This design was run with a modified .lib file in place of the original IHP SG13G2 PDK's. Gate delays, capacitances and power were changed (see the excerpt below), so these are not the results of the original IHP SG13G2. The PDK's .lef, .gds and wire RC files are unchanged.

`src/rtl/biquad_pkg.sv`:
```
// Shared widths, types and the round/saturate finalize step for the
// three-band biquad cascade engine.
package biquad_pkg;

    localparam int DATA_W     = 16;
    localparam int ACC_W      = 40;
    localparam int COEFF_FRAC = 14;

    typedef struct packed {
        logic signed [DATA_W-1:0] b0;
        logic signed [DATA_W-1:0] b1;
        logic signed [DATA_W-1:0] b2;
        logic signed [DATA_W-1:0] a1;
        logic signed [DATA_W-1:0] a2;
    } coeff_set_t;

    typedef enum logic [1:0] {LOW, MID, HIGH} stage_t;

    typedef enum logic [1:0] {IDLE, MAC, WRITEBACK, DONE} eng_state_t;

    // Unity gain: b0 = 1.0 in Q2.14, every other tap zero.
    localparam coeff_set_t COEFF_PASSTHRU = '{b0: DATA_W'(1 << COEFF_FRAC), default: '0};

    localparam logic signed [ACC_W-1:0] ROUND_K =
        {{(ACC_W-COEFF_FRAC){1'b0}}, 1'b1, {(COEFF_FRAC-1){1'b0}}};
    localparam logic signed [ACC_W-1:0] SAT_MAX = ACC_W'((1 << (DATA_W-1)) - 1);
    localparam logic signed [ACC_W-1:0] SAT_MIN = ~SAT_MAX;

    function automatic logic signed [DATA_W-1:0] sat_round(input logic signed [ACC_W-1:0] acc);
        logic signed [ACC_W-1:0] shifted;
        shifted = (acc + ROUND_K) >>> COEFF_FRAC;
        if (shifted > SAT_MAX)
            return SAT_MAX[DATA_W-1:0];
        else if (shifted < SAT_MIN)
            return SAT_MIN[DATA_W-1:0];
        else
            return shifted[DATA_W-1:0];
    endfunction

endpackage

```
`src/rtl/biquad_cascade_engine_if.sv`:
```
// Sample, coefficient and result signals between the SPI coefficient
// receiver side (master) and the biquad engine (slave).
interface biquad_cascade_engine_if;

    logic                                    sample_valid;
    logic signed [biquad_pkg::DATA_W-1:0]    sample_in;
    logic signed [biquad_pkg::DATA_W-1:0]    low_b0, low_b1, low_b2, low_a1, low_a2;
    logic signed [biquad_pkg::DATA_W-1:0]    mid_b0, mid_b1, mid_b2, mid_a1, mid_a2;
    logic signed [biquad_pkg::DATA_W-1:0]    high_b0, high_b1, high_b2, high_a1, high_a2;
    logic                                    coeff_update;
    logic signed [biquad_pkg::DATA_W-1:0]    sample_out;
    logic                                    out_valid;
    logic                                    busy;
    logic                                    overrun;

    modport master (
        output sample_valid, sample_in, coeff_update,
        output low_b0, low_b1, low_b2, low_a1, low_a2,
        output mid_b0, mid_b1, mid_b2, mid_a1, mid_a2,
        output high_b0, high_b1, high_b2, high_a1, high_a2,
        input  sample_out, out_valid, busy, overrun
    );

    modport slave (
        input  sample_valid, sample_in, coeff_update,
        input  low_b0, low_b1, low_b2, low_a1, low_a2,
        input  mid_b0, mid_b1, mid_b2, mid_a1, mid_a2,
        input  high_b0, high_b1, high_b2, high_a1, high_a2,
        output sample_out, out_valid, busy, overrun
    );

endinterface

```
`src/rtl/biquad_mac.sv`:
```
// Shared signed 16x16 multiply with add/subtract select into a wide
// accumulator; clear takes priority over accumulate.
module biquad_mac
    import biquad_pkg::*;
(
    input  logic                     clk_i,
    input  logic                     rst_i,
    input  logic                     clr_i,
    input  logic                     en_i,
    input  logic                     sub_i,
    input  logic signed [DATA_W-1:0] a_i,
    input  logic signed [DATA_W-1:0] b_i,
    output logic signed [ACC_W-1:0]  acc_o
);

    logic signed [2*DATA_W-1:0] prod;
    logic signed [ACC_W-1:0]    prod_ext;
    logic signed [ACC_W-1:0]    acc_q;

    assign prod     = a_i * b_i;
    assign prod_ext = {{(ACC_W-2*DATA_W){prod[2*DATA_W-1]}}, prod};

    always_ff @(posedge clk_i or posedge rst_i) begin
        if (rst_i)
            acc_q <= '0;
        else if (clr_i)
            acc_q <= '0;
        else if (en_i)
            acc_q <= sub_i ? (acc_q - prod_ext) : (acc_q + prod_ext);
    end

    assign acc_o = acc_q;

endmodule

```
`src/rtl/biquad_cascade_engine.sv`:
```
// Time-multiplexed low/mid/high Direct-Form-I biquad cascade on one MAC,
// with double-buffered coefficients so a sample never sees a mid-flight update.
module biquad_cascade_engine
    import biquad_pkg::*;
(
    input  logic                   clk_in,
    input  logic                   rst_in,
    biquad_cascade_engine_if.slave bus
);

    eng_state_t               state_q;
    stage_t                   stage_q;
    logic [2:0]               tap_q;
    coeff_set_t [2:0]         active_q;
    coeff_set_t [2:0]         shadow_q;
    logic                     pending_q;
    logic signed [DATA_W-1:0] x_cur_q;
    logic signed [DATA_W-1:0] x1_q [3];
    logic signed [DATA_W-1:0] x2_q [3];
    logic signed [DATA_W-1:0] y1_q [3];
    logic signed [DATA_W-1:0] y2_q [3];
    logic signed [DATA_W-1:0] sample_out_q;
    logic                     out_valid_q;
    logic                     busy_q;
    logic                     overrun_q;

    coeff_set_t [2:0]         coeff_in;
    coeff_set_t               cs;
    logic [1:0]               sidx;
    logic signed [DATA_W-1:0] op_coeff;
    logic signed [DATA_W-1:0] op_data;
    logic                     mac_sub;
    logic                     mac_en;
    logic                     mac_clr;
    logic signed [ACC_W-1:0]  acc;
    logic signed [DATA_W-1:0] y_d;

    assign coeff_in[0] = '{b0: bus.low_b0,  b1: bus.low_b1,  b2: bus.low_b2,  a1: bus.low_a1,  a2: bus.low_a2};
    assign coeff_in[1] = '{b0: bus.mid_b0,  b1: bus.mid_b1,  b2: bus.mid_b2,  a1: bus.mid_a1,  a2: bus.mid_a2};
    assign coeff_in[2] = '{b0: bus.high_b0, b1: bus.high_b1, b2: bus.high_b2, a1: bus.high_a1, a2: bus.high_a2};

    assign sidx = stage_q;
    assign cs   = active_q[sidx];

    // a-taps are stored un-negated, so the MAC subtracts them.
    always_comb begin
        op_coeff = cs.b0;
        op_data  = x_cur_q;
        mac_sub  = 1'b0;
        case (tap_q)
            3'd1: begin op_coeff = cs.b1; op_data = x1_q[sidx]; end
            3'd2: begin op_coeff = cs.b2; op_data = x2_q[sidx]; end
            3'd3: begin op_coeff = cs.a1; op_data = y1_q[sidx]; mac_sub = 1'b1; end
            3'd4: begin op_coeff = cs.a2; op_data = y2_q[sidx]; mac_sub = 1'b1; end
            default: ;
        endcase
    end

    assign mac_en  = (state_q == MAC);
    assign mac_clr = ((state_q == IDLE) && bus.sample_valid) || (state_q == WRITEBACK);
    assign y_d     = sat_round(acc);

    biquad_mac u_mac (
        .clk_i (clk_in),
        .rst_i (rst_in),
        .clr_i (mac_clr),
        .en_i  (mac_en),
        .sub_i (mac_sub),
        .a_i   (op_coeff),
        .b_i   (op_data),
        .acc_o (acc)
    );

    always_ff @(posedge clk_in or posedge rst_in) begin
        if (rst_in) begin
            state_q      <= IDLE;
            stage_q      <= LOW;
            tap_q        <= '0;
            active_q     <= {3{COEFF_PASSTHRU}};
            shadow_q     <= {3{COEFF_PASSTHRU}};
            pending_q    <= 1'b0;
            x_cur_q      <= '0;
            sample_out_q <= '0;
            out_valid_q  <= 1'b0;
            busy_q       <= 1'b0;
            overrun_q    <= 1'b0;
            for (int i = 0; i < 3; i++) begin
                x1_q[i] <= '0;
                x2_q[i] <= '0;
                y1_q[i] <= '0;
                y2_q[i] <= '0;
            end
        end else begin
            out_valid_q <= 1'b0;
            if (bus.sample_valid && (state_q != IDLE))
                overrun_q <= 1'b1;
            if (bus.coeff_update) begin
                if (state_q == IDLE) begin
                    active_q <= coeff_in;
                end else begin
                    shadow_q  <= coeff_in;
                    pending_q <= 1'b1;
                end
            end
            case (state_q)
                IDLE: begin
                    if (bus.sample_valid) begin
                        x_cur_q <= bus.sample_in;
                        stage_q <= LOW;
                        tap_q   <= '0;
                        busy_q  <= 1'b1;
                        state_q <= MAC;
                    end
                end
                MAC: begin
                    if (tap_q == 3'd4)
                        state_q <= WRITEBACK;
                    else
                        tap_q <= tap_q + 3'd1;
                end
                WRITEBACK: begin
                    x2_q[sidx] <= x1_q[sidx];
                    x1_q[sidx] <= x_cur_q;
                    y2_q[sidx] <= y1_q[sidx];
                    y1_q[sidx] <= y_d;
                    x_cur_q    <= y_d;
                    if (stage_q == HIGH) begin
                        sample_out_q <= y_d;
                        state_q      <= DONE;
                    end else begin
                        stage_q <= (stage_q == LOW) ? MID : HIGH;
                        tap_q   <= '0;
                        state_q <= MAC;
                    end
                end
                DONE: begin
                    out_valid_q <= 1'b1;
                    busy_q      <= 1'b0;
                    state_q     <= IDLE;
                    // An update landing on this very edge is newer than the shadow.
                    if (bus.coeff_update)
                        active_q <= coeff_in;
                    else if (pending_q)
                        active_q <= shadow_q;
                    pending_q <= 1'b0;
                end
                default: state_q <= IDLE;
            endcase
        end
    end

    assign bus.sample_out = sample_out_q;
    assign bus.out_valid  = out_valid_q;
    assign bus.busy       = busy_q;
    assign bus.overrun    = overrun_q;

endmodule
```
`src/flat_wrapper.sv`:
```
// flat-port wrapper written by rule: the top's interface ports become plain ports
module biquad_cascade_engine_flat import biquad_pkg::*;
  (clk_in, rst_in, bus_sample_valid, bus_sample_in, bus_coeff_update, bus_low_b0, bus_low_b1, bus_low_b2, bus_low_a1, bus_low_a2, bus_mid_b0, bus_mid_b1, bus_mid_b2, bus_mid_a1, bus_mid_a2, bus_high_b0, bus_high_b1, bus_high_b2, bus_high_a1, bus_high_a2, bus_sample_out, bus_out_valid, bus_busy, bus_overrun);
  biquad_cascade_engine_if bus_i ();
  input  logic clk_in;
  input  logic rst_in;
  input wire logic [$bits(bus_i.sample_valid)-1:0] bus_sample_valid;
  input wire logic [$bits(bus_i.sample_in)-1:0] bus_sample_in;
  input wire logic [$bits(bus_i.coeff_update)-1:0] bus_coeff_update;
  input wire logic [$bits(bus_i.low_b0)-1:0] bus_low_b0;
  input wire logic [$bits(bus_i.low_b1)-1:0] bus_low_b1;
  input wire logic [$bits(bus_i.low_b2)-1:0] bus_low_b2;
  input wire logic [$bits(bus_i.low_a1)-1:0] bus_low_a1;
  input wire logic [$bits(bus_i.low_a2)-1:0] bus_low_a2;
  input wire logic [$bits(bus_i.mid_b0)-1:0] bus_mid_b0;
  input wire logic [$bits(bus_i.mid_b1)-1:0] bus_mid_b1;
  input wire logic [$bits(bus_i.mid_b2)-1:0] bus_mid_b2;
  input wire logic [$bits(bus_i.mid_a1)-1:0] bus_mid_a1;
  input wire logic [$bits(bus_i.mid_a2)-1:0] bus_mid_a2;
  input wire logic [$bits(bus_i.high_b0)-1:0] bus_high_b0;
  input wire logic [$bits(bus_i.high_b1)-1:0] bus_high_b1;
  input wire logic [$bits(bus_i.high_b2)-1:0] bus_high_b2;
  input wire logic [$bits(bus_i.high_a1)-1:0] bus_high_a1;
  input wire logic [$bits(bus_i.high_a2)-1:0] bus_high_a2;
  output wire logic [$bits(bus_i.sample_out)-1:0] bus_sample_out;
  output wire logic [$bits(bus_i.out_valid)-1:0] bus_out_valid;
  output wire logic [$bits(bus_i.busy)-1:0] bus_busy;
  output wire logic [$bits(bus_i.overrun)-1:0] bus_overrun;
  assign bus_i.sample_valid = bus_sample_valid;
  assign bus_i.sample_in = bus_sample_in;
  assign bus_i.coeff_update = bus_coeff_update;
  assign bus_i.low_b0 = bus_low_b0;
  assign bus_i.low_b1 = bus_low_b1;
  assign bus_i.low_b2 = bus_low_b2;
  assign bus_i.low_a1 = bus_low_a1;
  assign bus_i.low_a2 = bus_low_a2;
  assign bus_i.mid_b0 = bus_mid_b0;
  assign bus_i.mid_b1 = bus_mid_b1;
  assign bus_i.mid_b2 = bus_mid_b2;
  assign bus_i.mid_a1 = bus_mid_a1;
  assign bus_i.mid_a2 = bus_mid_a2;
  assign bus_i.high_b0 = bus_high_b0;
  assign bus_i.high_b1 = bus_high_b1;
  assign bus_i.high_b2 = bus_high_b2;
  assign bus_i.high_a1 = bus_high_a1;
  assign bus_i.high_a2 = bus_high_a2;
  assign bus_sample_out = bus_i.sample_out;
  assign bus_out_valid = bus_i.out_valid;
  assign bus_busy = bus_i.busy;
  assign bus_overrun = bus_i.overrun;
  biquad_cascade_engine u_core (.clk_in(clk_in), .rst_in(rst_in), .bus(bus_i));
endmodule
```
`config.mk`:
```
export PLATFORM = ihp-sg13g2
export DESIGN_NAME = biquad_cascade_engine_flat
export DESIGN_NICKNAME = d
export VERILOG_FILES = /design/src/rtl/biquad_pkg.sv /design/src/rtl/biquad_cascade_engine_if.sv /design/src/rtl/biquad_mac.sv /design/src/rtl/biquad_cascade_engine.sv /design/src/flat_wrapper.sv
export SDC_FILE = /design/constraint.sdc
export NUM_CORES = 2
export LEC_CHECK = 0
export ABC_AREA = 1
export BUFFER_PORTS_ARGS = -buffer_cell sg13g2_buf_4
export CAP_MARGIN = 10
export CELL_PAD_IN_SITES_DETAIL_PLACEMENT = 0
export CELL_PAD_IN_SITES_GLOBAL_PLACEMENT = 1
export CORE_AREA = 25 25 486 489
export DETAILED_ROUTE_END_ITERATION = 10
export DIE_AREA = 0 0 511 514
export LIB_FILES = /design/modified/sg13g2_stdcell_typ_1p20V_25C.lib
export PLACE_DENSITY_LB_ADDON = 0.1
export SETUP_SLACK_MARGIN = 0.1
export SKIP_CTS_REPAIR_TIMING = 1
export SYNTH_ARGS = -nofsm -noshare
export SYNTH_HDL_FRONTEND = slang
export SYNTH_HIERARCHICAL = 1
export SYNTH_SLANG_ARGS = --single-unit
export TNS_END_PERCENT = 5
```
`constraint.sdc`:
```
create_clock -name clk_in -period 10.88 [get_ports clk_in]
set_input_delay 0.544 -clock clk_in [delete_from_list [all_inputs] [get_ports clk_in]]
set_output_delay 0.544 -clock clk_in [all_outputs]
set_load 0.02 [all_outputs]
```
`ihp-sg13g2_excerpts/config.mk`:
```
# Excerpt of ihp-sg13g2/config.mk
# A value set with ?= is a default, which the design's own settings replace.
export DONT_USE_CELLS += \
sg13g2_lgcp_1 \
sg13g2_sighold \
sg13g2_slgcp_1 \
sg13g2_dfrbp_2
export IO_PLACER_V ?= Metal2
export IO_PLACER_H ?= Metal3
export MIN_ROUTING_LAYER    ?= Metal2
export MAX_ROUTING_LAYER    ?= Metal5
```
`ihp-sg13g2_excerpts/tech.lef`:
```
# Excerpt of ihp-sg13g2/lef/sg13g2_tech.lef
LAYER Metal1
  TYPE ROUTING ;
  DIRECTION HORIZONTAL ;
  PITCH 0.42 ;
  WIDTH 0.16 ;
END Metal1
LAYER Metal2
  TYPE ROUTING ;
  DIRECTION VERTICAL ;
  PITCH 0.48 ;
  WIDTH 0.20 ;
END Metal2
LAYER Metal3
  TYPE ROUTING ;
  DIRECTION HORIZONTAL ;
  PITCH 0.42 ;
  WIDTH 0.20 ;
END Metal3
LAYER Metal4
  TYPE ROUTING ;
  DIRECTION VERTICAL ;
  PITCH 0.48 ;
  WIDTH 0.20 ;
END Metal4
LAYER Metal5
  TYPE ROUTING ;
  DIRECTION HORIZONTAL ;
  PITCH 0.42 ;
  WIDTH 0.20 ;
END Metal5
# Excerpt of ihp-sg13g2/lef/sg13g2_stdcell.lef
SITE CoreSite
  CLASS CORE ;
  SIZE 0.48 BY 3.78 ;
END CoreSite
```
`ihp-sg13g2_excerpts/setRC.tcl`:
```
# Excerpt of ihp-sg13g2/setRC.tcl
# kohm/um and pF/um, for estimates until the routed wires are extracted.
set_layer_rc -layer Metal2 -resistance 2.53519E-03 -capacitance 1.69121E-04
set_layer_rc -layer Metal3 -resistance 1.54329E-03 -capacitance 1.82832E-04
set_layer_rc -layer Metal4 -resistance 6.31424E-04 -capacitance 1.66454E-04
set_layer_rc -layer Metal5 -resistance 6.84051E-04 -capacitance 8.57431E-05
set_wire_rc -signal -resistance 2.07259E-03 -capacitance 1.73072E-04
set_wire_rc -clock -resistance 2.48603E-03 -capacitance 1.44812E-04
```
`ihp-sg13g2_excerpts/modified/cells.lib`:
```
/* Modified .lib (not the original IHP SG13G2 values) */
/* Excerpt of the modified library that the flow read. It holds, for a selection of cell families,
   the type with the most total area after synthesis. It also covers part of the worst setup path
   after layout. Some of that path's arcs have their delay table, with only the index points near
   the path's slews and loads. Where several tables fit an arc's edges, the slowest sets its delay;
   tables that set no delay on this path are left out. Further tables are examples, with their first
   few index points only. Other cells, attributes and tables are omitted. */
/* /design/modified/sg13g2_stdcell_typ_1p20V_25C.lib (modified) */
library (sg13g2_stdcell_typ_1p20V_25C) {
  delay_model : table_lookup;
  capacitive_load_unit (1,pf);
  leakage_power_unit : "1pW";
  time_unit : "1ns";
  voltage_unit : "1V";
  nom_voltage : 1.2;
  power_lut_template (POWER_7x7ds1) {
    variable_1 : input_transition_time;
    variable_2 : total_output_net_capacitance;
  }
  lu_table_template (TIMING_DELAY_7x7ds1) {
    variable_1 : input_net_transition;
    variable_2 : total_output_net_capacitance;
  }
  power_lut_template (passive_POWER_7x1ds1) {
    variable_1 : input_transition_time;
  }
  cell (sg13g2_a21o_1) {
    area : 12.7008;
    pin (X) {
      direction : "output";
      function : "((A1*A2)+B1)";
      timing () {
        related_pin : "B1";
        timing_sense : positive_unate;
        timing_type : combinational;
        when : "(A1 * !A2)";
        cell_rise (TIMING_DELAY_7x7ds1) {
          index_1 ("0.0186, 0.0966, 0.174");
          index_2 ("0.001, 0.0234, 0.039");
          values ( \
            "0.060828, 0.137059, 0.186822", \
            "0.0999909, 0.178017, 0.227935", \
            "0.12443, 0.205139, 0.255078" \
          );
        }
      }
    }
    pin (A1) {
      direction : "input";
      capacitance : 0.00274476;
    }
    pin (A2) {
      direction : "input";
      capacitance : 0.00283541;
    }
    pin (B1) {
      direction : "input";
      capacitance : 0.00265795;
    }
  }
  cell (sg13g2_a21oi_1) {
    area : 9.072;
    cell_leakage_power : 165.992;
    pin (Y) {
      direction : "output";
      function : "!((A1*A2)+B1)";
    }
    pin (A1) {
      direction : "input";
      capacitance : 0.00304406;
    }
    pin (A2) {
      direction : "input";
      capacitance : 0.00307998;
    }
    pin (B1) {
      direction : "input";
      capacitance : 0.00290707;
    }
  }
  cell (sg13g2_and2_1) {
    area : 9.072;
    cell_leakage_power : 192.654;
    pin (X) {
      direction : "output";
      function : "(A*B)";
      timing () {
        related_pin : "A";
        timing_sense : positive_unate;
        timing_type : combinational;
        cell_rise (TIMING_DELAY_7x7ds1) {
          index_1 ("0.0186, 0.0966");
          index_2 ("0.001, 0.0234");
          values ( \
            "0.079557, 0.162098", \
            "0.118185, 0.201894" \
          );
        }
      }
    }
    pin (A) {
      direction : "input";
      capacitance : 0.00193235;
    }
    pin (B) {
      direction : "input";
      capacitance : 0.00192745;
    }
  }
  cell (sg13g2_buf_1) {
    area : 7.2576;
    cell_leakage_power : 156.65;
    pin (X) {
      direction : "output";
      function : "A";
      timing () {
        related_pin : "A";
        timing_sense : positive_unate;
        timing_type : combinational;
        cell_rise (TIMING_DELAY_7x7ds1) {
          index_1 ("0.0186, 0.0966, 0.174, 0.3294, 0.6408");
          index_2 ("0.0234, 0.039, 0.0648");
          values ( \
            "0.129153, 0.177958, 0.258517", \
            "0.167135, 0.21602, 0.296453", \
            "0.191272, 0.240064, 0.320632", \
            "0.227028, 0.275728, 0.355933", \
            "0.278889, 0.327171, 0.407273" \
          );
        }
      }
    }
    pin (A) {
      direction : "input";
      capacitance : 0.00230866;
    }
  }
  cell (sg13g2_dfrbpq_1) {
    area : 48.9888;
    cell_leakage_power : 449.254;
    pin (Q) {
      direction : "output";
      function : "IQ";
      timing () {
        related_pin : "CLK";
        timing_sense : non_unate;
        timing_type : rising_edge;
        cell_rise (TIMING_DELAY_7x7ds1) {
          index_1 ("0.0186, 0.0966, 0.174");
          index_2 ("0.001, 0.0234, 0.039");
          values ( \
            "0.164128, 0.232634, 0.278116", \
            "0.203577, 0.272687, 0.318291", \
            "0.23053, 0.299513, 0.345105" \
          );
        }
      }
    }
    pin (CLK) {
      direction : "input";
      capacitance : 0.00268659;
      internal_power () {
        rise_power (passive_POWER_7x1ds1) {
          index_1 ("0.0186, 0.0966");
          values ( \
            "0.0141399, 0.0136454" \
          );
        }
      }
    }
    pin (D) {
      direction : "input";
      capacitance : 0.00137703;
    }
    pin (RESET_B) {
      direction : "input";
      capacitance : 0.00493406;
    }
    ff (IQ,IQN) {
      clear : "RESET_B'";
      clocked_on : "CLK";
      next_state : "D";
    }
  }
  cell (sg13g2_inv_1) {
    area : 5.4432;
    cell_leakage_power : 56.7029;
    pin (Y) {
      direction : "output";
      function : "!(A)";
      timing () {
        related_pin : "A";
        timing_sense : negative_unate;
        timing_type : combinational;
        cell_fall (TIMING_DELAY_7x7ds1) {
          index_1 ("0.0186, 0.0966, 0.174, 0.3294, 0.6408");
          index_2 ("0.001, 0.0234, 0.039, 0.0648, 0.108");
          values ( \
            "0.0165036, 0.059883, 0.0884846, 0.135727, 0.214836", \
            "0.0329379, 0.0978155, 0.12905, 0.177338, 0.256475", \
            "0.0418376, 0.126073, 0.162823, 0.215682, 0.297118", \
            "0.0530935, 0.168357, 0.215765, 0.279917, 0.371609", \
            "0.06853, 0.230816, 0.295052, 0.379869, 0.494248" \
          );
        }
      }
    }
    pin (A) {
      direction : "input";
      capacitance : 0.00215059;
    }
  }
  cell (sg13g2_mux2_1) {
    area : 18.144;
    cell_leakage_power : 305.46;
    pin (X) {
      direction : "output";
      function : "(!S*A0)+(S*A1)";
      timing () {
        related_pin : "A0";
        timing_sense : positive_unate;
        timing_type : combinational;
        cell_rise (TIMING_DELAY_7x7ds1) {
          index_1 ("0.0186, 0.0966");
          index_2 ("0.001, 0.0234, 0.039");
          values ( \
            "0.0948702, 0.179673, 0.232977", \
            "0.137516, 0.222718, 0.276138" \
          );
        }
      }
    }
    pin (A0) {
      direction : "input";
      capacitance : 0.00216883;
    }
    pin (A1) {
      direction : "input";
      capacitance : 0.00225;
    }
    pin (S) {
      direction : "input";
      capacitance : 0.00393924;
    }
  }
  cell (sg13g2_nand2_1) {
    area : 7.2576;
    cell_leakage_power : 109.682;
    pin (Y) {
      direction : "output";
      function : "!(A*B)";
      internal_power () {
        related_pin : "B";
        rise_power (POWER_7x7ds1) {
          index_1 ("0.0186, 0.0966, 0.174");
          index_2 ("0.001, 0.0234");
          values ( \
            "0.00216751, 0.00233145", \
            "0.001998, 0.00218019", \
            "0.00212727, 0.00211166" \
          );
        }
      }
    }
    pin (A) {
      direction : "input";
      capacitance : 0.00308795;
    }
    pin (B) {
      direction : "input";
      capacitance : 0.00318659;
    }
  }
  cell (sg13g2_nand3_1) {
    area : 9.072;
    pin (Y) {
      direction : "output";
      function : "!(A*B*C)";
      timing () {
        related_pin : "C";
        timing_sense : negative_unate;
        timing_type : combinational;
        cell_fall (TIMING_DELAY_7x7ds1) {
          index_1 ("0.0186, 0.0966");
          index_2 ("0.039, 0.0648");
          values ( \
            "0.288297, 0.443657", \
            "0.320363, 0.47584" \
          );
        }
      }
    }
    pin (A) {
      direction : "input";
      capacitance : 0.00308135;
    }
    pin (B) {
      direction : "input";
      capacitance : 0.00322015;
    }
    pin (C) {
      direction : "input";
      capacitance : 0.00318771;
    }
  }
  cell (sg13g2_nor2_1) {
    area : 7.2576;
    cell_leakage_power : 78.7773;
    pin (Y) {
      direction : "output";
      function : "!(A+B)";
    }
    pin (A) {
      direction : "input";
      capacitance : 0.00304068;
    }
    pin (B) {
      direction : "input";
      capacitance : 0.00291906;
    }
  }
  cell (sg13g2_nor2b_2) {
    area : 12.7008;
    pin (Y) {
      direction : "output";
      function : "!(A+!B_N)";
      timing () {
        related_pin : "A";
        timing_sense : negative_unate;
        timing_type : combinational;
        cell_rise (TIMING_DELAY_7x7ds1) {
          index_1 ("0.0186, 0.0966, 0.174");
          index_2 ("0.001, 0.0468");
          values ( \
            "0.0273425, 0.148557", \
            "0.0456617, 0.179996", \
            "0.0549158, 0.209882" \
          );
        }
      }
    }
    pin (A) {
      direction : "input";
      capacitance : 0.00567165;
    }
    pin (B_N) {
      direction : "input";
      capacitance : 0.00268047;
    }
  }
  cell (sg13g2_o21ai_1) {
    area : 9.072;
    cell_leakage_power : 103.845;
    pin (Y) {
      direction : "output";
      function : "!((A1+A2)*B1)";
      timing () {
        related_pin : "A2";
        timing_sense : negative_unate;
        timing_type : combinational;
        cell_rise (TIMING_DELAY_7x7ds1) {
          index_1 ("0.0186, 0.0966, 0.174");
          index_2 ("0.001, 0.0234");
          values ( \
            "0.0444477, 0.164437", \
            "0.066802, 0.191514", \
            "0.0824919, 0.217964" \
          );
        }
      }
      internal_power () {
        related_pin : "B1";
        rise_power (POWER_7x7ds1) {
          index_1 ("0.0186, 0.0966, 0.174");
          index_2 ("0.001, 0.0234, 0.039");
          values ( \
            "0.00126008, 0.0016422, 0.00163653", \
            "0.00114597, 0.00146658, 0.00149558", \
            "0.00125629, 0.00135895, 0.00146041" \
          );
        }
      }
    }
    pin (A1) {
      direction : "input";
      capacitance : 0.00249495;
    }
    pin (A2) {
      direction : "input";
      capacitance : 0.00247204;
    }
    pin (B1) {
      direction : "input";
      capacitance : 0.00237513;
    }
  }
  cell (sg13g2_or4_1) {
    area : 14.5152;
    cell_leakage_power : 137.761;
    pin (X) {
      direction : "output";
      function : "(A+B+C+D)";
      timing () {
        related_pin : "A";
        timing_sense : positive_unate;
        timing_type : combinational;
        cell_rise (TIMING_DELAY_7x7ds1) {
          index_1 ("0.0186, 0.0966");
          index_2 ("0.001, 0.0234");
          values ( \
            "0.0614705, 0.124844", \
            "0.100673, 0.163907" \
          );
        }
      }
    }
    pin (A) {
      direction : "input";
      capacitance : 0.00201852;
    }
    pin (B) {
      direction : "input";
      capacitance : 0.00194778;
    }
    pin (C) {
      direction : "input";
      capacitance : 0.00192222;
    }
    pin (D) {
      direction : "input";
      capacitance : 0.00185819;
    }
  }
  cell (sg13g2_xnor2_1) {
    area : 14.5152;
    cell_leakage_power : 146.075;
    pin (Y) {
      direction : "output";
      function : "!(A^B)";
      timing () {
        related_pin : "B";
        timing_sense : positive_unate;
        timing_type : combinational;
        when : "A";
        cell_fall (TIMING_DELAY_7x7ds1) {
          index_1 ("0.0186, 0.0966");
          index_2 ("0.001, 0.0234, 0.039");
          values ( \
            "0.0669041, 0.151767, 0.210935", \
            "0.0966809, 0.183788, 0.243161" \
          );
        }
      }
    }
    pin (A) {
      direction : "input";
      capacitance : 0.00528448;
    }
    pin (B) {
      direction : "input";
      capacitance : 0.00478301;
    }
  }
}
```
(results with the modified .lib)
# ---- Word-level counts from Yosys, hierarchy flattened
# Index checks and enable logic that the tools add are counted.
dict set report classes {
  eq_ne 13
  n_mul 1
  addsub 4
  reduce_logical 21
  mux 53
  bitwise 2
  magnitude_cmp 5
}
# op count
set ops {}
lappend ops {{two-way mux 240 bit} 5}
lappend ops {{bitwise mux 48 bit} 4}
lappend ops {{two-way mux 16 bit} 12}
lappend ops {{binary-select mux 80 bit (select 2 bit)} 1}
lappend ops {{binary-select mux 16 bit (select 2 bit)} 4}
lappend ops {{case mux 16 bit (4 select lines)} 2}
lappend ops {{two-way mux 40 bit} 3}
lappend ops {{two-way mux 80 bit} 1}
lappend ops {{adder 40 x 15 -> 40 bit (second input constant)} 1}
lappend ops {{adder 40 x 32 -> 40 bit} 1}
lappend ops {{subtractor 40 x 32 -> 40 bit} 1}
lappend ops {{demux 16 bit (select 2 bit)} 1}
lappend ops {{multiplier 16 x 16 -> 32 bit} 1}
lappend ops {{case mux 16 bit (2 select lines)} 1}
lappend ops {{> comparator 26 x 16 -> 1 bit (second input constant)} 1}
lappend ops {{less-than comparator 26 x 16 -> 1 bit (second input constant)} 1}
lappend ops {{two-way mux 2 bit} 6}
lappend ops {{AND reduction 2 bit} 6}
lappend ops {{inequality test 2 bit (second input constant)} 5}
lappend ops {{nonzero test 2 bit} 5}
lappend ops {{two-way mux 3 bit} 3}
lappend ops {{case mux 3 bit (3 select lines)} 1}
lappend ops {{case mux 2 bit (4 select lines)} 1}
lappend ops {{== test 2 bit (second input constant)} 3}
lappend ops {{other kinds (20)} 29}
dict set report totals {
  inputBits 260
  elab_cells 151
  regBits 755
}

# ---- Longest topological paths before layout
dict set report depth {
  word_depth 10
  depth_mapped 80
}

# ---- By module
# Netlist, hierarchy kept.
# mod n_inst area_each_um2 seq_area_each_um2 cells_each
set by_module_without_submodules {}
lappend by_module_without_submodules {biquad_cascade_engine 1 66545.6 34243.2 4061}
lappend by_module_without_submodules {biquad_mac 1 28505.9 1959.6 2778}

# ---- Least setup slack after synthesis
# No wires, ideal clock.
dict set report synth_timing {
  path_type {register -> register}
  startpoint {reg u_core.tap_q[0]}
  endpoint {reg u_core.u_mac.acc_q[39] (netlist: u_core/u_mac/acc_o[39])}
  period_less_slack_ns 5.568
  n_path_buf 14
  arrival_ns 5.439
  path_slack_ns 5.312
  required_ns 10.751
  setup_ns 0.129
  path_stages_with_launch 73
  path_cell_list {dfrbpq_1 inv_1 nor3_1 buf_1 inv_1 buf_1 nand2_1 nor3_1 buf_1 buf_1 nand2_1 o21ai_1 or4_1 buf_16 nand2_2 xnor2_1 xnor2_1 xor2_1 [37 not listed] nor2_2 nand2_1 nor2_2 nand2_2 o21ai_1 o21ai_1 buf_4 buf_8 xnor2_1 nor2b_1 nor2b_1 nor2b_2 nor2b_2 o21ai_1 nor2b_2 o21ai_1 xnor2_1 o21ai_1}
}
# item line_no
set synth_lines {}
lappend synth_lines {{start: declaration} biquad_cascade_engine.sv:13} ;# logic [2:0] tap_q;
lappend synth_lines {{start signal: assignment} biquad_cascade_engine.sv:119} ;# tap_q <= tap_q + 3'd1;
lappend synth_lines {{== test 3 x 2 -> 1 bit or == test 3 bit (tied branches)} biquad_cascade_engine.sv:50} ;# case (tap_q)
lappend synth_lines {{OR reduction 2 bit (no source line) (*)} n/a}
lappend synth_lines {{two-way mux 1 bit (*)} biquad_cascade_engine.sv:50}
lappend synth_lines {{net u_core.mac_sub} biquad_cascade_engine.sv:32} ;# logic mac_sub;
lappend synth_lines {{two-way mux 40 bit (*)} biquad_mac.sv:29} ;# acc_q <= sub_i ? (acc_q - prod_ext) : (acc_q + prod_ext);
lappend synth_lines {{two-way mux 40 bit (*)} biquad_mac.sv:28} ;# else if (en_i)
lappend synth_lines {{two-way mux 40 bit (*)} biquad_mac.sv:26} ;# else if (clr_i)
lappend synth_lines {{end signal: assignment} biquad_mac.sv:29}
lappend synth_lines {{end: declaration} biquad_mac.sv:18} ;# logic signed [ACC_W-1:0] acc_q;
# Mark *: on every way through the listed nets, which the timed path passes. The rest lies on a longest branch. The select of a mux whose other input is x is not followed.
# A chain may end at the register's enable or synchronous reset.

# ---- Worst setup path after layout
dict set report layout_timing {
  startpoint {reg u_core.tap_q[0]}
  endpoint {reg u_core.u_mac.acc_q[38] (netlist: u_core/u_mac/acc_o[38])}
}
# The elaborated chain is that of the path after synthesis.

# ---- The excerpt's cells in the synthesized netlist
# cell count area_um2
set synth_cell_usage {}
lappend synth_cell_usage {dfrbpq_1 739 36202.7}
lappend synth_cell_usage {o21ai_1 973 8827.1}
lappend synth_cell_usage {nand2_1 848 6154.4}
lappend synth_cell_usage {a21oi_1 548 4971.5}
lappend synth_cell_usage {xnor2_1 323 4688.4}
lappend synth_cell_usage {mux2_1 206 3737.7}
lappend synth_cell_usage {a21o_1 288 3657.8}
lappend synth_cell_usage {nor2_1 495 3592.5}
lappend synth_cell_usage {buf_1 443 3215.1}
lappend synth_cell_usage {inv_1 448 2438.6}
lappend synth_cell_usage {and2_1 67 607.8}
lappend synth_cell_usage {or4_1 25 362.9}
lappend synth_cell_usage {nor2b_2 24 304.8}
lappend synth_cell_usage {nand3_1 26 235.9}
lappend synth_cell_usage {{types not in the excerpt (20)} 1386 16054.3}
lappend synth_cell_usage {total 6839 95051.5}

# ---- Cell delays on the worst setup path of the routed design
# With extracted wires. A load is pins plus wire; the timer also models wire resistance, so a delay can differ from the table's value at that load.
dict set report layout_launch {
  path_type {register -> register}
  launch_clk_at_ns 0.4060
}
# cell pins edge_in_out wire_delay_in_ns input_transition_ns fanout load_pF cell_delay_ns
set layout_path_arcs {}
lappend layout_path_arcs {dfrbpq_1 {CLK -> Q} {rise -> rise} 0.0000 0.0295 4 0.0162 0.2159}
lappend layout_path_arcs {inv_1 {A -> Y} {rise -> fall} 0.0000 0.0773 4 0.0158 0.0680}
lappend layout_path_arcs {nor3_1 {B -> Y} {fall -> rise} 0.0001 0.0546 7 0.0540 0.4905}
lappend layout_path_arcs {inv_1 {A -> Y} {rise -> fall} 0.0008 0.6114 6 0.0478 0.3154}
lappend layout_path_arcs {nand2_1 {A -> Y} {fall -> rise} 0.0008 0.2281 7 0.0426 0.2488}
lappend layout_path_arcs {nor3_1 {C -> Y} {rise -> fall} 0.0005 0.2084 4 0.0289 0.1608}
lappend layout_path_arcs {inv_1 {A -> Y} {fall -> rise} 0.0008 0.1146 5 0.0222 0.1076}
lappend layout_path_arcs {buf_1 {A -> X} {rise -> rise} 0.0004 0.0961 6 0.0260 0.1749}
lappend layout_path_arcs {buf_1 {A -> X} {rise -> rise} 0.0003 0.1257 6 0.0300 0.1968}
lappend layout_path_arcs {a21o_1 {B1 -> X} {rise -> rise} 0.0001 0.1440 1 0.0072 0.1372}
lappend layout_path_arcs {nand3_1 {C -> Y} {rise -> fall} 0.0001 0.0520 4 0.0621 0.4390}
lappend layout_path_arcs {inv_1 {A -> Y} {fall -> rise} 0.0044 0.5303 7 0.0439 0.2976}
lappend layout_path_arcs {{[32 not listed]} n/a n/a n/a n/a n/a n/a n/a}
lappend layout_path_arcs {buf_1 {A -> X} {rise -> rise} 0.0012 0.2382 8 0.0554 0.3047}
lappend layout_path_arcs {inv_2 {A -> Y} {rise -> fall} 0.0006 0.2580 5 0.0162 0.0761}
lappend layout_path_arcs {o21ai_1 {A2 -> Y} {fall -> rise} 0.0001 0.0563 1 0.0034 0.0686}
lappend layout_path_arcs {o21ai_1 {B1 -> Y} {rise -> fall} 0.0000 0.0568 2 0.0072 0.0526}
lappend layout_path_arcs {o21ai_1 {A1 -> Y} {fall -> rise} 0.0000 0.0575 2 0.0114 0.1176}
lappend layout_path_arcs {nor2_2 {B -> Y} {rise -> fall} 0.0001 0.1092 2 0.0068 0.0475}
lappend layout_path_arcs {o21ai_1 {A2 -> Y} {fall -> rise} 0.0000 0.0300 2 0.0083 0.0870}
lappend layout_path_arcs {nor2_1 {B -> Y} {rise -> fall} 0.0001 0.0868 1 0.0066 0.0525}
lappend layout_path_arcs {nor2b_2 {A -> Y} {fall -> rise} 0.0001 0.0349 3 0.0104 0.0565}
lappend layout_path_arcs {o21ai_1 {A2 -> Y} {rise -> fall} 0.0001 0.0540 1 0.0060 0.0547}
lappend layout_path_arcs {xnor2_1 {B -> Y} {fall -> fall} 0.0001 0.0401 1 0.0047 0.0893}
lappend layout_path_arcs {o21ai_1 {A2 -> Y} {fall -> rise} 0.0000 0.0505 1 0.0016 0.0568}
dict set report layout_capture {
  arrival_ns 7.9976
  required_ns 11.1754
  path_slack_ns 3.1779
}

(results with the modified .lib)
==> metrics.md <==
| Metric | Value |
|---|---|
| Filler cells | `12.64k` |
| Metal2 wire length | `119300 um` |
| Worst Path Buf+Inv | `10` |
| Period Utilization, post-route | `70.79%` |
| Yosys cell types | `34` |
| Post-Syn Nets | `7099` |
| Sequential share of the synthesized area | `38.09%` |
| Die Span Y | `514 um` |
| Vias per std cell | `6.479` |
| Hold Vio Cnt, Final | `0` |
| Critical path's most frequent cell | `o21ai_1` |
| Crit. End Element | `flip-flop` |
| Synth warn | `5` |
| Die X-Extent | `511 um` |
| Total CTS buffers | `110` |
| Worst Max-Slew Pin Slew | `0.7401 ns` |
| Post-Synthesis Cells | `6839` |
| Final Setup Violations | `0` |
| Status | `complete, but fails checks` |
| DRT iter0 DRCs | `2594` |
| Layout Nets | `7647` |
| Root buffer cell | `buf_16` |
| R2R depth | `55` |
| Placed cell area | `99250 sq um` |
| Worst hold path type | `reg -> reg` |
| # diodes | `0` |
| Gpl congestion | `0.5191` |
| Via count | `47.88k` |
| R2R Setup Slk | `3.18 ns` |
| Clock Latency Late Sink | `0.42 ns` |
| Max clock buf depth | `3` |
| Clock sinks | `739` |
| Syn Area/Cell | `13.90 sq um` |
| Largest net degree at the start of global routing | `17` |
| Total GRT Usage | `11.33%` |
| H-tree levels | `4` |
| Pre-antenna DRT Iters | `7` |
| WP data arrival | `8.00 ns` |
| Max-fanout violation count | `1` |
| Failing checks | `fanout limit` |
| Drt wl/cell | `31.88 um` |
| Port Buf Inserts | `278` |
| Tap cells | `0` |
| Setup_tns | `0 ns` |
| RSZ-0062 raised after global routing | `false` |
| CTS tree | `done` |
| Starting density of the core | `44.78%` |
| First-pass GRT wire length | `349100 um` |
| Crit path kind | `reg -> reg` |
| GRT overflow | `0` |
| I/O pin count | `279` |
| Vias in the first global route | `48.26k` |
| CP Depth | `55` |
| CORE AREA | `212300 sq um` |
| Clock slew at reported path FFs | `0.03 ns` |
| Max-slew violations | `0` |
| Initial antenna violation count | `0` |
| Max incr delay on CP | `0.49 ns` |
| Max-cap viol count | `0` |
| Row Count | `122` |
| CP max-delay cell | `nor3_1` |
| Skew final | `0.01750 ns` |
| Metal3 WL | `108800 um` |
| Largest fanout on the critical path | `8` |
| Fmax | `0.1298 GHz` |
| Synth Cell Area | `95060 sq um` |
| Crit path time final | `7.702 ns` |
| Required time worst endpoint | `11.18 ns` |
| Drt total wl | `235600 um` |
| Worst slew margin relative to its limit | `70.48%` |
| DRT antenna net count | `0` |
| Yosys reg bits | `739` |
| Number of remaining DRC errors | `0` |
| Area Overhead vs Synth | `9.833%` |
| Metal4 Routed Length | `7434 um` |
| Share of cells above drive strength 1 | `8.024%` |
| Finished Cell Area | `104400 sq um` |
| Cells on Worst Hold Path | `2` |
| CP top delay family | `simple AND/OR/NAND/NOR gates` |
| Startpoint Class | `flip-flop` |
| Multi-input logic area | `51010 sq um` |
| Reg area | `36200 sq um` |
| Hpwl dp | `193700 um` |
| Die area | `262700 sq um` |
==> cell type report <==
cell class	count	area share (%)
Timing Repair Buffer	967	8.654
Clock buffer	115	4.940
Multi-Input combinational cell	5070	48.85
Sequential cell	739	34.67
Inverter	499	2.881
==> cell families after synthesis <==
kind of cell / after synthesis / share of synthesized area, %
AOI/OAI and AO/OA: 2189 / 22.93
and+or+nand+nor: 2100 / 18.01
buffers and inverters: 1030 / 8.263
DFF: 739 / 38.09
xor gates and xnor gates: 575 / 8.781
muxes: 206 / 3.932
==> cell usage after synthesis (all sizes together) <==
cell	number	area, sq um
and2	67	607.8
a22oi	322	3493
nand3	26	235.9
nand2b	51	468.1
nor2b	398	3698
dfrbpq	739	36200
a21oi	548	4971
buf	531	4846
xor2	252	3658
inv	499	3008
a21o	288	3658
o21ai	973	8827
nand4	1	10.89
or4	25	362.9
nand2	888	6590
nor2	570	4409
xnor2	323	4688
nor3	70	700.4
or2	4	36.29
mux2	206	3738
a221oi	58	841.9
==> per-stage QoR <==
stage / cells / hold slack [ns] / setup WS (ns) / utilization (%)
after floorplan: 6839 / 0.2626 / 0.5995 / -
after global placement: 7275 / 0.2732 / 3.391 / 46.76
after detailed placement: 7275 / 0.2755 / 3.187 / 46.76
after CTS: 7390 / 0.1412 / 3.182 / 49.19
after global routing: 7390 / 0.2152 / 2.373 / 49.19
final: 7390 / 0.2835 / 3.178 / 49.19
==> state kept, by name, indices dropped and copies added (netlist names), 32 cells and up <==
signal	count
u_core/active_q	240
u_core/x1_q	48
u_core/y1_q	32
u_core/u_mac/acc_o	40
u_core/shadow_q	240
u_core/y2_q	48
u_core/x2_q	48
==> tightest hold or removal path, delay by kind of cell (launching register included) <==
| family | cells | cell delay [ns] |
|---|---|---|
| compound gates | 1 | 0.03 |
| flops | 1 | 0.18 |
| simple gates | 1 | 0.04 |
==> per-layer routing <==
layer	vias to the layer above	global-route usage (%)	part of all wire, %
Metal3	932	19.23	46
Metal4	8	0.2142	3.2
Metal2	22440	26.50	51
Metal5	-	0	0.016
Metal1	24500	-	-
==> path summary, 6_finish.rpt <==
kind	start	to
worst max register to register	u_core/tap_q[0]	u_core/u_mac/acc_o[38]
worst min register to register	u_core/shadow_q[24]	u_core/shadow_q[24]
min in group asynchronous	rst_in	u_core/u_mac/acc_o[4]
worst min-delay path	u_core/shadow_q[24]	u_core/shadow_q[24]
worst max-delay path	u_core/tap_q[0]	u_core/u_mac/acc_o[38]
max in group asynchronous	rst_in	u_core/active_q[7]
==> cells in the final DEF (no fill, tap or decap), drive strengths merged <==
master	synthesis	layout
a21oi	548	548
dfrbpq	739	739
buf	531	1082
and2	67	67
nand3	26	26
xnor2	323	323
a21o	288	288
nor3	70	70
nand4	1	1
nor2b	398	398
inv	499	499
o21ai	973	973
nand2b	51	51
nand2	888	888
xor2	252	252
a22oi	322	322
nor2	570	570
a221oi	58	58
or4	25	25
mux2	206	206
or2	4	4
Power is not shown: default switching activity piles up to over one toggle a cycle in this logic, so the estimate is an artifact.
